===== src/rtl/frame_scheduler.sv =====
// Frame sequencer feeding the word repeater: P preamble words, L upstream payload words, G idle cycles.
// Registered single-stage AXI-style output; s_tready is the only combinational output.
//
// state    | meaning
// ---------+-----------------------------------------------------------
// IDLE     | waiting for enable && s_tvalid; shadows latch on exit
// PREAMBLE | loading the shadow preamble word, pre-count times
// PAYLOAD  | passing upstream words; last one carries m_tlast
// GAP      | drain the last word, then hold m_tvalid low for G cycles
module frame_scheduler #(
    parameter int          PRE_W        = 4,
    parameter int          LEN_W        = 12,
    parameter int          GAP_W        = 8,
    parameter logic [31:0] DEF_PREAMBLE = 32'hCCCC_CCCC,
    parameter int          DEF_PRE      = 2,
    parameter int          DEF_LEN      = 64,
    parameter int          DEF_GAP      = 16
) (
    input  logic        clk,
    input  logic        reset,
    input  logic        enable,
    input  logic        cfg_wr,
    input  logic [1:0]  cfg_addr,
    input  logic [31:0] cfg_wdata,
    input  logic [31:0] s_tdata,
    input  logic        s_tvalid,
    output logic        s_tready,
    output logic [31:0] m_tdata,
    output logic        m_tvalid,
    input  logic        m_tready,
    output logic        m_tlast,
    output logic        busy,
    output logic [15:0] frame_cnt
);

    localparam int CNT_W = (LEN_W > PRE_W) ? ((LEN_W > GAP_W) ? LEN_W : GAP_W)
                                           : ((PRE_W > GAP_W) ? PRE_W : GAP_W);
    localparam logic [CNT_W-1:0] CNT_ONE = CNT_W'(1);

    typedef enum logic [1:0] {IDLE, PREAMBLE, PAYLOAD, GAP} state_t;

    state_t             state_q, state_d;
    logic [CNT_W-1:0]   cnt_q, cnt_d;
    logic [31:0]        cfg_word_q, cfg_word_d;
    logic [PRE_W-1:0]   cfg_pre_q, cfg_pre_d;
    logic [LEN_W-1:0]   cfg_len_q, cfg_len_d;
    logic [GAP_W-1:0]   cfg_gap_q, cfg_gap_d;
    logic [31:0]        sh_word_q, sh_word_d;
    logic [CNT_W-1:0]   sh_len_m1_q, sh_len_m1_d;
    logic [GAP_W-1:0]   sh_gap_q, sh_gap_d;
    logic [31:0]        m_tdata_q, m_tdata_d;
    logic               m_tvalid_q, m_tvalid_d;
    logic               m_tlast_q, m_tlast_d;
    logic               busy_q, busy_d;
    logic [15:0]        frame_cnt_q, frame_cnt_d;
    logic               ld_ok;
    logic [CNT_W-1:0]   cfg_len_m1;

    assign ld_ok     = !m_tvalid_q || m_tready;
    assign s_tready  = (state_q == PAYLOAD) && ld_ok;
    assign m_tdata   = m_tdata_q;
    assign m_tvalid  = m_tvalid_q;
    assign m_tlast   = m_tlast_q;
    assign busy      = busy_q;
    assign frame_cnt = frame_cnt_q;

    // A programmed length of 0 behaves as a single-word payload.
    assign cfg_len_m1 = (cfg_len_q == '0) ? '0 : CNT_W'(cfg_len_q) - CNT_ONE;

    always_comb begin
        state_d     = state_q;
        cnt_d       = cnt_q;
        cfg_word_d  = cfg_word_q;
        cfg_pre_d   = cfg_pre_q;
        cfg_len_d   = cfg_len_q;
        cfg_gap_d   = cfg_gap_q;
        sh_word_d   = sh_word_q;
        sh_len_m1_d = sh_len_m1_q;
        sh_gap_d    = sh_gap_q;
        m_tdata_d   = m_tdata_q;
        m_tvalid_d  = m_tvalid_q;
        m_tlast_d   = m_tlast_q;
        frame_cnt_d = frame_cnt_q;

        if (m_tvalid_q && m_tready) begin
            m_tvalid_d = 1'b0;
            if (m_tlast_q) frame_cnt_d = frame_cnt_q + 16'd1;
        end

        if (cfg_wr) begin
            case (cfg_addr)
                2'd0:    cfg_word_d = cfg_wdata;
                2'd1:    cfg_pre_d  = cfg_wdata[PRE_W-1:0];
                2'd2:    cfg_len_d  = cfg_wdata[LEN_W-1:0];
                default: cfg_gap_d  = cfg_wdata[GAP_W-1:0];
            endcase
        end

        case (state_q)
            IDLE: begin
                if (enable && s_tvalid) begin
                    // Shadows take the pre-write register values if cfg_wr coincides.
                    sh_word_d   = cfg_word_q;
                    sh_len_m1_d = cfg_len_m1;
                    sh_gap_d    = cfg_gap_q;
                    if (cfg_pre_q != '0) begin
                        state_d = PREAMBLE;
                        cnt_d   = CNT_W'(cfg_pre_q) - CNT_ONE;
                    end else begin
                        state_d = PAYLOAD;
                        cnt_d   = cfg_len_m1;
                    end
                end
            end
            PREAMBLE: begin
                if (ld_ok) begin
                    m_tdata_d  = sh_word_q;
                    m_tlast_d  = 1'b0;
                    m_tvalid_d = 1'b1;
                    if (cnt_q == '0) begin
                        state_d = PAYLOAD;
                        cnt_d   = sh_len_m1_q;
                    end else begin
                        cnt_d = cnt_q - CNT_ONE;
                    end
                end
            end
            PAYLOAD: begin
                if (s_tvalid && ld_ok) begin
                    m_tdata_d  = s_tdata;
                    m_tlast_d  = (cnt_q == '0);
                    m_tvalid_d = 1'b1;
                    if (cnt_q == '0) begin
                        if (sh_gap_q != '0) begin
                            state_d = GAP;
                            cnt_d   = CNT_W'(sh_gap_q) - CNT_ONE;
                        end else begin
                            state_d = IDLE;
                        end
                    end else begin
                        cnt_d = cnt_q - CNT_ONE;
                    end
                end
            end
            GAP: begin
                // Gap cycles only count once the final word has left the output stage.
                if (!m_tvalid_q) begin
                    if (cnt_q == '0) state_d = IDLE;
                    else             cnt_d   = cnt_q - CNT_ONE;
                end
            end
            default: state_d = IDLE;
        endcase

        busy_d = (state_d != IDLE) || m_tvalid_d;
    end

    always_ff @(posedge clk or posedge reset) begin
        if (reset) begin
            state_q     <= IDLE;
            cnt_q       <= '0;
            cfg_word_q  <= DEF_PREAMBLE;
            cfg_pre_q   <= PRE_W'(DEF_PRE);
            cfg_len_q   <= LEN_W'(DEF_LEN);
            cfg_gap_q   <= GAP_W'(DEF_GAP);
            sh_word_q   <= DEF_PREAMBLE;
            sh_len_m1_q <= '0;
            sh_gap_q    <= '0;
            m_tdata_q   <= '0;
            m_tvalid_q  <= 1'b0;
            m_tlast_q   <= 1'b0;
            busy_q      <= 1'b0;
            frame_cnt_q <= '0;
        end else begin
            state_q     <= state_d;
            cnt_q       <= cnt_d;
            cfg_word_q  <= cfg_word_d;
            cfg_pre_q   <= cfg_pre_d;
            cfg_len_q   <= cfg_len_d;
            cfg_gap_q   <= cfg_gap_d;
            sh_word_q   <= sh_word_d;
            sh_len_m1_q <= sh_len_m1_d;
            sh_gap_q    <= sh_gap_d;
            m_tdata_q   <= m_tdata_d;
            m_tvalid_q  <= m_tvalid_d;
            m_tlast_q   <= m_tlast_d;
            busy_q      <= busy_d;
            frame_cnt_q <= frame_cnt_d;
        end
    end

endmodule

===== config.mk =====
export PLATFORM = asap7
export DESIGN_NAME = frame_scheduler
export DESIGN_NICKNAME = d
export VERILOG_FILES = /design/src/rtl/frame_scheduler.sv
export SDC_FILE = /design/constraint.sdc
export NUM_CORES = 1
export LEC_CHECK = 0
export BUFFER_PORTS_ARGS = -buffer_cell BUFx2_ASAP7_75t_R
export CORE_MARGIN = 2
export CORE_UTILIZATION = 30
export CORNER = TC
export CTS_BUF_LIST = BUFx2_ASAP7_75t_R BUFx4_ASAP7_75t_R BUFx8_ASAP7_75t_R
export CTS_CLUSTER_SIZE = 24
export DETAILED_ROUTE_END_ITERATION = 10
export GPL_ROUTABILITY_DRIVEN = 1
export HOLD_SLACK_MARGIN = 6.0
export SLEW_MARGIN = 20
export SYNTH_ARGS = -nofsm -noshare
export SYNTH_HDL_FRONTEND = slang
export SYNTH_SLANG_ARGS = --single-unit

===== constraint.sdc =====
# times in ps, capacitances in fF
create_clock -name clk -period 990 [get_ports clk]
set_clock_uncertainty 15 [all_clocks]
set_input_delay 198 -clock clk [delete_from_list [all_inputs] [get_ports clk]]
set_output_delay 198 -clock clk [all_outputs]
set_load 5 [all_outputs]

# After elaboration in Yosys (flattened, before gate mapping)
# Index checks and enable logic that the tools add are counted.
# Widths: inputs -> output; s select.
# word_totals
ff_bits	173
# op_classes
add_sub_neg	5
n_eq_ne	11
mux	31
bitwise_logic	1
reduce_logical	24
# ops
op	n
$mux 12	10
$mux 32	2
$pmux 32 s2	1
$pmux 12 s4	1
$logic_not 12->1	2
$sub 12x1->12 const B	2
$mux 2	9
$add 16x1->16 const B	1
$reduce_and 2->1	6
$sub 8x1->9 const B	1
$ne 2x2->1 const B	4
$pmux 2 s4	1
$reduce_bool 8->1	1
$eq 2x2->1 const B	3
$reduce_and 6->1	1
$mux 1	5
$sub 4x1->5 const B	1
$eq 2x1->1 const B	2
$logic_and 1x1->1	4
$logic_not 2->1	2
$pmux 1 s2	2
$reduce_bool 2->1	2
$reduce_bool 4->1	1
$ne 3x2->1 const B	1
other kinds (6)	7

# Logic depth before layout (Yosys ltp)
# Gate-level depths: netlist of the first run.
# logic_depth
word_depth	7
mapped_depth	8

# Worst setup path after synthesis of the first run
# Ideal clock, no wire load.
# synth_timing
path_type	in2out
startpoint	input m_tready
endpoint	output s_tready
t_arrival_ps	263.8
required_time_ps	777.0
path_slack_ps	513.2
cell_stages	2
path_buffers	0
cell_sequence	OR2x2 AND3x1
# synth_between
elab_chain_cells	2
# synth_lines
element	line_no	text
from (decl)	30	input logic m_tready,
$logic_or 1x1->1	59	assign ld_ok = !m_tvalid_q || m_tready;
$logic_and 1x1->1	60	assign s_tready = (state_q == PAYLOAD) && ld_ok;
to (decl)	27	output logic s_tready,
# No other way between the ends.

# Worst setup path in the final report of the first run
# Ends and elaborated chain as after synthesis.

==> results.ini, run 1 <==
[outcome]
status = finished with violations
violations = slew limit

[clock_tree]
path_clk_slew_ps = 18
ctsResizeCount = 0
clockBufferDepth = 2
cts_buffers = 17
cts_max_level = 4
root_buffer = BUFx4
clock_sinks = 173
cts_setup_buffers = 0
insertion_delay_ps = 82
cts-hold-fix-buffers = 0
cts_tree = built

[finish]
diodes = 0
final_nets = 1167
fill_cells = 2039
drive_gt1_share_pct = 33.0
syn_to_final_growth_pct = 18.1
post-route-util_pct = 36.1

[route]
wl_m3_um = 1320
firstDrtPassIters = 4
drcViolationCount = 0
drt-m2-wl_um = 1140
antenna_left = 0
m4WireLength_um = 198
vias = 8403
post_drt_wl_per_cell_um = 2.24
initialDrtViolationCount = 170
vias_per_cell = 6.68
routed_wl_um = 2820

[yosys]
syn_avg_cell_area_um2 = 0.155
synthTopCellsByArea = DFFASRHQNx1, NAND2x1, AOI21x1
synth_commonest_cells = DFFASRHQNx1, NAND2x1, AOI21x1
synth_top_area_share_pct = 51.7
synth_seq_area_share_pct = 51.7
synth_cells = 819
synthSimpleGateAreaFrac_pct = 17.6
synth_comb_area_leader = compound AO/OA/AOI/OAI gates
synthAdderAreaFrac_pct = 0.104
synth_compound_area_share_pct = 22.2
synth_area_um2 = 127
ys_ff_latch = 173
ys.flop_type = DFFASRHQNx1
yosys.area_share.xor_xnor_pct = 3.18
synth_most_common_cell = DFFASRHQNx1
synthArstFlopShare_pct = 100
synthDistinctLibCells = 34
synth_warnings = 1
yosys.area.top_type = DFFASRHQNx1

[floorplanning]
dieArea_um2 = 603
io_pins = 124
row_count = 75
dieWidth_um = 24.6
start_util_pct = 30.6
die_h_um = 24.6
core_area_um2 = 414

[setup_path]
crit_chain = BUFx2 > OR2x2 > AND3x1 > BUFx2
endpoint_kind = output pin
critPathKind = in -> out
critPathLaunchType = input pin
worstPathRequired_ps = 777
cp_common_cell = BUFx2
cpPeakStageDelay_ps = 28
path_max_fanout = 5
slowest_stage = BUFx2
arrival_ps = 300

[sta]
finalCriticalPeriod_ps = 513
fin_setup_tns_ps = 0
timing.final.crit_share_pct = 51.9
maxSlewViolCount = 23
max_freq_mhz = 1950
slew_headroom_pct = -3.29
hold_viol = 0
worst_pin_slew_ps = 331
setup_viol = 0
grt_setup_unrepaired = false

[grt]
grtUsageTotal_pct = 5.62
overflow = 0
grt_max_degree = 125
grt_pass1_vias = 7585
grt_pass1_wl_um = 4350

[power_and_ir_drop]
power.density_mw_per_mm2 = 3070
peakVddDrop_uv = 995
leakage_nw = 109

[flow_run]
maxCapViolCount = 0

[placement]
routabilityCongestion = 0.555
portBuffers = 123
hpwl_um = 2050

[worst_hold_path]
hold_path.class = reg -> reg

[metrics by stage]
stage / instances / hold slack [ps] / setup WS, ps / instance area [µm²] / total power [mW]
3_3_place_gp: 1224 / 41.6 / 434 / 145 / 0.320
2_1_floorplan: 991 / 38.8 / 60.9 / 134 / 0.301
6_report: 1257 / 40.8 / 477 / 150 / 0.459
5_1_grt: 1257 / 42.9 / 474 / 150 / 0.475
3_5_place_dp: 1224 / 41.6 / 431 / 145 / 0.321
4_1_cts: 1255 / 41.1 / 476 / 149 / 0.462
[worst max-delay path: cells and delay by family]
kind | cells | cell delay, ps
buffers and inverters | 2 | 48
and+or+nand+nor | 2 | 53
[state kept, by name, indices dropped and copies added, names as in the netlist]
signal and cells:
cfg_len_q 12, m_tvalid 1, cfg_gap_q 8, cfg_word_q 32, busy 1, sh_gap_q 8
sh_len_m1_q 12, frame_cnt 16, sh_word_q 32, cnt_q 12, cfg_pre_q 4, m_tlast 1
m_tdata 32, state_q 2
[cells by family after synthesis]
group,count (synthesis)
AOI/OAI and AO/OA,252
and+or+nand+nor,248
DFF,173
buffers and inverters,119
xor gates and xnor gates,25
adders and majority gates,1
other,1
[where the power goes]
part / switching, mW / leakage (nW) / internal (mW) / total, mW
Clock: 0.0762 / 5.30 / 0.0669 / 0.143
Combinational: 0.0497 / 70.6 / 0.0424 / 0.0922
Sequential: 0.0203 / 33.1 / 0.204 / 0.224
[cell type report]
type | instances | area [µm²] | area share (%)
tap | 150 | 4.37 | 2.92
inverter | 73 | 3.24 | 2.16
timing repair buffer | 131 | 10.2 | 6.85
tie | 173 | 7.57 | 5.06
clock buffer | 21 | 3.30 | 2.20
multi-input combinational | 526 | 54.5 | 36.4
sequential | 173 | 65.6 | 43.8
clock inverter | 10 | 0.816 | 0.546
[layout by cell type (no fill, tap or decap), drive strengths merged, types with 3 or more instances in the layout]
cell       synthesis  routed
OAI22              7       7
OR3               18      18
OAI21             11      11
AO21              30      30
OA211             37      37
XOR2               6       6
XNOR2             19      19
TIEHI              1     173
NOR2               8       8
INV               73      83
AND5               4       4
OA21              72      72
NAND3              3       3
AO32               3       3
AOI21             78      78
AND2              56      56
AND4              11      11
DFFASRHQN        173     173
BUF               46     152
NAND2            116     116
AO22               5       5
OR4                3       3
AND3              20      20
OR2                7       7
[path summary, 6_finish.rpt]
kind,start,end,slack (ps),cells after the start
max,m_tready,s_tready,477,4
min,sh_len_m1_q[5]$_DFFE_PP0P_,sh_len_m1_q[5]$_DFFE_PP0P_,41,1
max reg2reg,state_q[0]$_DFF_PP0_,cnt_q[8]$_DFFE_PP0P_,492,7
min reg2reg,sh_len_m1_q[5]$_DFFE_PP0P_,sh_len_m1_q[5]$_DFFE_PP0P_,41,1
max in group asynchronous,reset,cfg_pre_q[1]$_DFFE_PP1P_,567,3
min in group asynchronous,reset,m_tdata[15]$_DFFE_PP0P_,111,2
[per-layer routing]
| metal | GRT usage, % | part of all wire (%) | up-vias |
|---|---|---|---|
| M7 | 0 | 0 | - |
| M6 | 0 | 0 | 0 |
| M5 | 2.46 | 5.6 | 0 |
| M4 | 1.81 | 7.0 | 91 |
| M3 | 10.5 | 47 | 367 |
| M2 | 12.9 | 41 | 4809 |
| M1 | - | - | 3136 |
(Power assumes the default switching activity.)
==> run 2, diff against run 1 <==
==> constraint.sdc (replaced) <==
# times in ps, capacitances in fF
create_clock -name clk -period 430 [get_ports clk]
set_clock_uncertainty 15 [all_clocks]
set_input_delay 86 -clock clk [delete_from_list [all_inputs] [get_ports clk]]
set_output_delay 86 -clock clk [all_outputs]
set_load 5 [all_outputs]
==> run 2 against run 1 <==
  * The flow now finishes without violations
  * Die area is the same
  * Sequential power grew 130%
  * Wire length grew 0.75%
  * Sequential cell count is the same
==> results.ini, run 2 (synthesized netlist as in run 1, its figures left out) <==
[outcome]
status = completed

[route]
drt-m2-wl_um = 1170  ; +2.7%
vias_per_cell = 6.66  ; -0.39%
wl_m3_um = 1290  ; -2.4%
firstDrtPassIters = 4  ; unchanged
m4WireLength_um = 220  ; +11%
antenna_left = 0  ; unchanged
vias = 8490  ; +1.0%
post_drt_wl_per_cell_um = 2.22  ; -0.68%
initialDrtViolationCount = 152  ; -11%
drcViolationCount = 0  ; unchanged
routed_wl_um = 2840  ; +0.75%

[power_and_ir_drop]
p_switching_mw = 0.347  ; +140%
peakVddDrop_uv = 2240  ; +130%
leakage_nw = 111  ; +1.4%
power.density_mw_per_mm2 = 7140  ; +130%
pwr-share-comb_pct = 20.1  ; about the same
p_total_mw = 1.08  ; +140%
intPower_mw = 0.732  ; +130%
clockPowerShare_pct = 32.2  ; +1.0 points
p_seq_share_pct = 47.6  ; -1.2 points
power_switching_share_pct = 32.2  ; +0.36 points

[sta]
fin_setup_tns_ps = 0  ; unchanged
hold_viol = 0  ; unchanged
fin_hold_ws_ps = 11.8  ; -29.0 ps
setup_viol = 0  ; unchanged
finalCriticalPeriod_ps = 385
max_freq_mhz = 2600
timing.final.crit_share_pct = 89.6
maxSlewViolCount = 0  ; -100%
worst_pin_slew_ps = 213  ; -118 ps
grt_setup_unrepaired = false
slew_headroom_pct = 33.5  ; +37 points

[placement]
dpl_cell_area_um2 = 146  ; +0.92%
hpwl_um = 2120  ; +3.4%
routabilityCongestion = 0.559  ; +0.70%
portBuffers = 123  ; unchanged

[finish]
design_area_um2 = 151  ; +1.1%
drive_gt1_share_pct = 34.0  ; +1.1 points
diodes = 0  ; unchanged
fill_cells = 1999  ; -2.0%
final_nets = 1184  ; +1.5%
mostFrequentLayoutCells = DFFASRHQNx1, TIEHIx1, BUFx2, NAND2x1, AOI21x1
syn_to_final_growth_pct = 19.4

[clock_tree]
cts_max_level = 4  ; unchanged
cts_buffers = 17  ; unchanged
clockBufferDepth = 2  ; unchanged
ctsResizeCount = 0  ; unchanged
root_buffer = BUFx4
insertion_delay_ps = 83  ; about the same
cts_tree = built
clock_sinks = 173  ; unchanged
path_clk_slew_ps = 23  ; +5 ps

[setup_path]
critPathKind = reg -> reg
critPathLaunchType = flip-flop
endpoint_kind = flip-flop
arrival_ps = 444  ; +143 ps
path_max_fanout = 19  ; +14
worstPathRequired_ps = 489  ; -288 ps

[floorplanning]
dieArea_um2 = 603  ; unchanged
io_pins = 124  ; unchanged
core_area_um2 = 414  ; unchanged
dieWidth_um = 24.6  ; unchanged
row_count = 75  ; unchanged
start_util_pct = 30.6  ; unchanged
die_h_um = 24.6  ; unchanged

[flow_run]
maxCapViolCount = 0  ; unchanged

[worst_hold_path]
hold_path.class = in -> reg

[grt]
grt_pass1_vias = 7602  ; +0.22%
grt_pass1_wl_um = 4360  ; +0.16%
grt_max_degree = 67  ; -46%
overflow = 0  ; unchanged
grtUsageTotal_pct = 5.62  ; about the same

## run 2: metrics by stage
| stage | utilization [%] | worst slack, ps | instances |
|---|---|---|---|
| after floorplan | - | 64.4 | 991 |
| after global routing | 36.5 | 36.6 | 1275 |
| after detailed placement | 35.3 | 50.6 | 1235 |
| final | 36.5 | 44.8 | 1275 |
| after CTS | 36.4 | 44.9 | 1268 |
| after global placement | 35.3 | 53.2 | 1235 |
## run 2: area by class of cell
cell class	instances	area [µm²]	share of cell area [%]
clock buffers	21	3.40	2.25
clock inverters	11	1.05	0.694
inverters	73	3.25	2.15
multi-input cells	526	54.5	36.1
flip-flops and latches	173	65.6	43.4
well taps	150	4.37	2.89
tie cells	173	7.57	5.00
repair buffers	148	11.5	7.60
## run 2: worst max-delay path: stages (launching register included)
cell and delay [ps]:
DFFASRHQNx1 78, AND4x1 70, AND4x1 57, MAJx2 59
INVx1 31, AO221x1 35, AO32x1 31
## run 2: layer usage
metal  share of wire (%)  vias up  GRT usage, %
M3                    45      418          10.1
M7                     0        -             0
M6                     0        0             0
M2                    41     4804          13.2
M4                   7.8       97          1.82
M5                   5.5        0          2.61
M1                     -     3171             -
## run 2: what timing repair did
item	CTS	global route
hold buffers	1	7
endpoints found under the hold margin	7	7
setup buffers	0	0
## run 2: path summary, 6_finish.rpt
| kind | start | endpoint | slack (ps) | depth (start not counted) |
|---|---|---|---|---|
| max | cnt_q[1]$_DFFE_PP0P_ | cnt_q[3]$_DFFE_PP0P_ | 45 | 6 |
| min | cfg_wdata[4] | cfg_gap_q[4]$_DFFE_PP1P_ | 12 | 2 |
| max reg2reg | cnt_q[1]$_DFFE_PP0P_ | cnt_q[3]$_DFFE_PP0P_ | 45 | 6 |
| min reg2reg | sh_word_q[19]$_DFFE_PP1P_ | sh_word_q[19]$_DFFE_PP1P_ | 41 | 1 |
| max in group asynchronous | reset | cfg_word_q[11]$_DFFE_PP1P_ | 234 | 4 |
| min in group asynchronous | reset | m_tdata[15]$_DFFE_PP0P_ | 14 | 3 |
## run 2: power by group through the flow
| stage | Sequential, mW | Combinational [mW] | Clock, mW |
|---|---|---|---|
| 4_1_cts | 0.514 | 0.218 | 0.356 |
| 5_1_grt | 0.518 | 0.229 | 0.370 |
| 3_3_place_gp | 0.525 | 0.215 | 0 |
| 2_1_floorplan | 0.519 | 0.171 | 0 |
| 6_report | 0.514 | 0.217 | 0.348 |
| 3_5_place_dp | 0.525 | 0.217 | 0 |
==> run 3, diff against run 2 <==
--- a/config.mk
+++ b/config.mk
@@ -14,7 +14,8 @@
 export DETAILED_ROUTE_END_ITERATION = 10
 export GPL_ROUTABILITY_DRIVEN = 1
 export HOLD_SLACK_MARGIN = 6.0
-export SLEW_MARGIN = 20
+export PLACE_DENSITY_LB_ADDON = 0.2
+export SLEW_MARGIN = 15
 export SYNTH_ARGS = -nofsm -noshare
 export SYNTH_HDL_FRONTEND = slang
 export SYNTH_SLANG_ARGS = --single-unit
==> run 3 against run 2 <==
  * Clock power is 9.5% lower
  * Critical endpoint is now cnt_q[6]$_DFFE_PP0P_
  * Largest cell class unchanged
  * Design area is 0.32% higher
  * Cell count increased by 0.94%
  * Sequential cell count is the same
==> results.ini, run 3 (synthesized netlist as in run 1, its figures left out) <==
[outcome]
status = completed

[route]
initialDrtViolationCount = 214  ; +41%
antenna_left = 0  ; unchanged
routed_wl_um = 2940  ; +3.7%
vias_per_cell = 6.68  ; +0.32%
post_drt_wl_per_cell_um = 2.28  ; +2.7%
firstDrtPassIters = 4  ; unchanged
vias = 8597  ; +1.3%
drcViolationCount = 0  ; unchanged

[power_and_ir_drop]
clockPowerShare_pct = 30.1  ; -2.1 points
intPower_mw = 0.719  ; -1.8%
p_total_mw = 1.05  ; -2.8%
power.density_mw_per_mm2 = 6910  ; -3.1%
p_switching_mw = 0.330  ; -4.9%
peakVddDrop_uv = 2180  ; -2.9%
pwr-share-comb_pct = 21.0  ; +0.9 points
p_seq_share_pct = 49.0  ; +1.4 points
power_switching_share_pct = 31.5  ; -0.70 points
leakage_nw = 111  ; about the same

[placement]
hpwl_um = 2150  ; +1.4%
pre_cts_ws_ps = 47.3  ; -3.31 ps
dpl.cell_count = 1237  ; +0.16%
routabilityCongestion = 0.553  ; -0.97%
portBuffers = 123  ; unchanged

[clock_tree]
root_buffer = BUFx4
cts_tree = built
clock_sinks = 173  ; unchanged
insertion_delay_ps = 82  ; about the same
cts-hold-fix-buffers = 1  ; unchanged
ctsResizeCount = 0  ; unchanged
cts_setup_buffers = 0  ; unchanged
clockBufferDepth = 2  ; unchanged
cts_max_level = 4  ; unchanged
path_clk_slew_ps = 19  ; -4 ps
cts_buffers = 17  ; unchanged

[setup_path]
worstPathRequired_ps = 490  ; +2 ps
crit_chain = AND4x1 > AND4x1 > OR2x2 > AO22x1 > BUFx3 > AO21x1 > NAND2x1
critPathKind = reg -> reg
slowest_stage = DFFASRHQNx1
cpPeakStageDelay_ps = 77  ; about the same
path_max_fanout = 10  ; -9
critPathLaunchType = flip-flop
arrival_ps = 448  ; +4 ps
endpoint_kind = flip-flop
cp_common_cell = AND4x1

[sta]
grt_setup_unrepaired = false
finalCriticalPeriod_ps = 388  ; +2.79 ps
max_freq_mhz = 2580  ; -0.72%
timing.final.crit_share_pct = 90.2  ; +0.65 points
setup_viol = 0  ; unchanged
hold_viol = 0  ; unchanged
maxSlewViolCount = 0  ; unchanged
fin_setup_tns_ps = 0  ; unchanged
slew_headroom_pct = 36.3  ; +2.8 points
worst_pin_slew_ps = 204  ; -8.94 ps
final.setup.worst_slack_ps = 42.0  ; -2.79 ps

[worst_hold_path]
hold_path.class = in -> reg

[finish]
final_nets = 1199  ; +1.3%
mostFrequentLayoutCells = DFFASRHQNx1, TIEHIx1, BUFx2, NAND2x1, AOI21x1
fill_cells = 2069  ; +3.5%
fin_cells = 1287  ; +0.94%
drive_gt1_share_pct = 34.7  ; +0.70 points
diodes = 0  ; unchanged
post-route-util_pct = 36.6  ; +0.12 points
syn_to_final_growth_pct = 19.7

[floorplanning]
die_h_um = 24.6  ; unchanged
core_area_um2 = 414  ; unchanged
start_util_pct = 30.6  ; unchanged
dieArea_um2 = 603  ; unchanged
dieWidth_um = 24.6  ; unchanged
io_pins = 124  ; unchanged
row_count = 75  ; unchanged

[grt]
overflow = 0  ; unchanged
grt_pass1_vias = 7667  ; +0.86%
grt_pass1_wl_um = 4550  ; +4.3%
grtUsageTotal_pct = 5.91  ; +0.29 points
grt_max_degree = 67  ; unchanged

[flow_run]
maxCapViolCount = 0  ; unchanged

-- run 3: cell count changes in the layout (fill, tap and decap cells not counted), sizes merged --
| cell | before | now |
|---|---|---|
| INV | 84 | 80 |
| BUF | 169 | 185 |
-- run 3: metal layers --
| layer | routed length, µm | up-vias | global-route usage (%) | share of wire (%) |
|---|---|---|---|---|
| M1 | - | 3198 | - | - |
| M2 | 1310 | 4937 | 14.8 | 45 |
| M3 | 1280 | 381 | 10.3 | 44 |
| M4 | 229 | 79 | 2.08 | 7.8 |
| M5 | 112 | 2 | 2.14 | 3.8 |
| M6 | 0 | 0 | 0 | 0 |
| M7 | 0 | - | 0 | 0 |
-- run 3: worst paths after layout --
| path | startpoint | end | slack (ps) | cells past startpoint |
|---|---|---|---|---|
| max | cnt_q[1]$_DFFE_PP0P_ | cnt_q[6]$_DFFE_PP0P_ | 42 | 7 |
| min | cfg_wdata[8] | cfg_len_q[8]$_DFFE_PP0P_ | 14 | 2 |
| max reg2reg | cnt_q[1]$_DFFE_PP0P_ | cnt_q[6]$_DFFE_PP0P_ | 42 | 7 |
| min reg2reg | sh_word_q[26]$_DFFE_PP1P_ | sh_word_q[26]$_DFFE_PP1P_ | 42 | 1 |
| max in group asynchronous | reset | cfg_pre_q[1]$_DFFE_PP1P_ | 239 | 4 |
| min in group asynchronous | reset | m_tdata[15]$_DFFE_PP0P_ | 20 | 3 |
-- run 3: stage by stage --
| step | hold WS (ps) | area, µm² |
|---|---|---|
| after floorplan | 38.8 | 134 |
| after global placement | 41.9 | 146 |
| after detailed placement | 42.8 | 146 |
| after CTS | 6.46 | 150 |
| after global routing | 6.35 | 152 |
| final | 13.5 | 152 |
-- run 3: cell type report --
type                       count  area [µm²]  share of cell area [%]
sequential                   173        65.6                    43.2
multi-input combinational    526        54.5                    35.9
timing repair buffer         163        12.6                    8.32
tie                          173        7.57                    4.99
tap                          150        4.37                    2.88
clock buffer                  22        3.27                    2.15
inverter                      73        3.25                    2.14
clock inverter                 7       0.539                   0.355
-- run 3: worst max-delay path: cells and delay by family, from the launching register on --
kind | cells | cell delay, ps
flops | 1 | 77
compound gates | 2 | 80
simple gates | 4 | 167
buf+inv | 1 | 41
-- run 3: power groups by stage --
stage	clock network [mW]	registers [mW]	logic, mW
floorplan	0	0.519	0.171
global placement	0	0.524	0.217
detailed placement	0	0.525	0.218
CTS	0.324	0.514	0.219
global route	0.337	0.517	0.233
finish	0.315	0.514	0.220
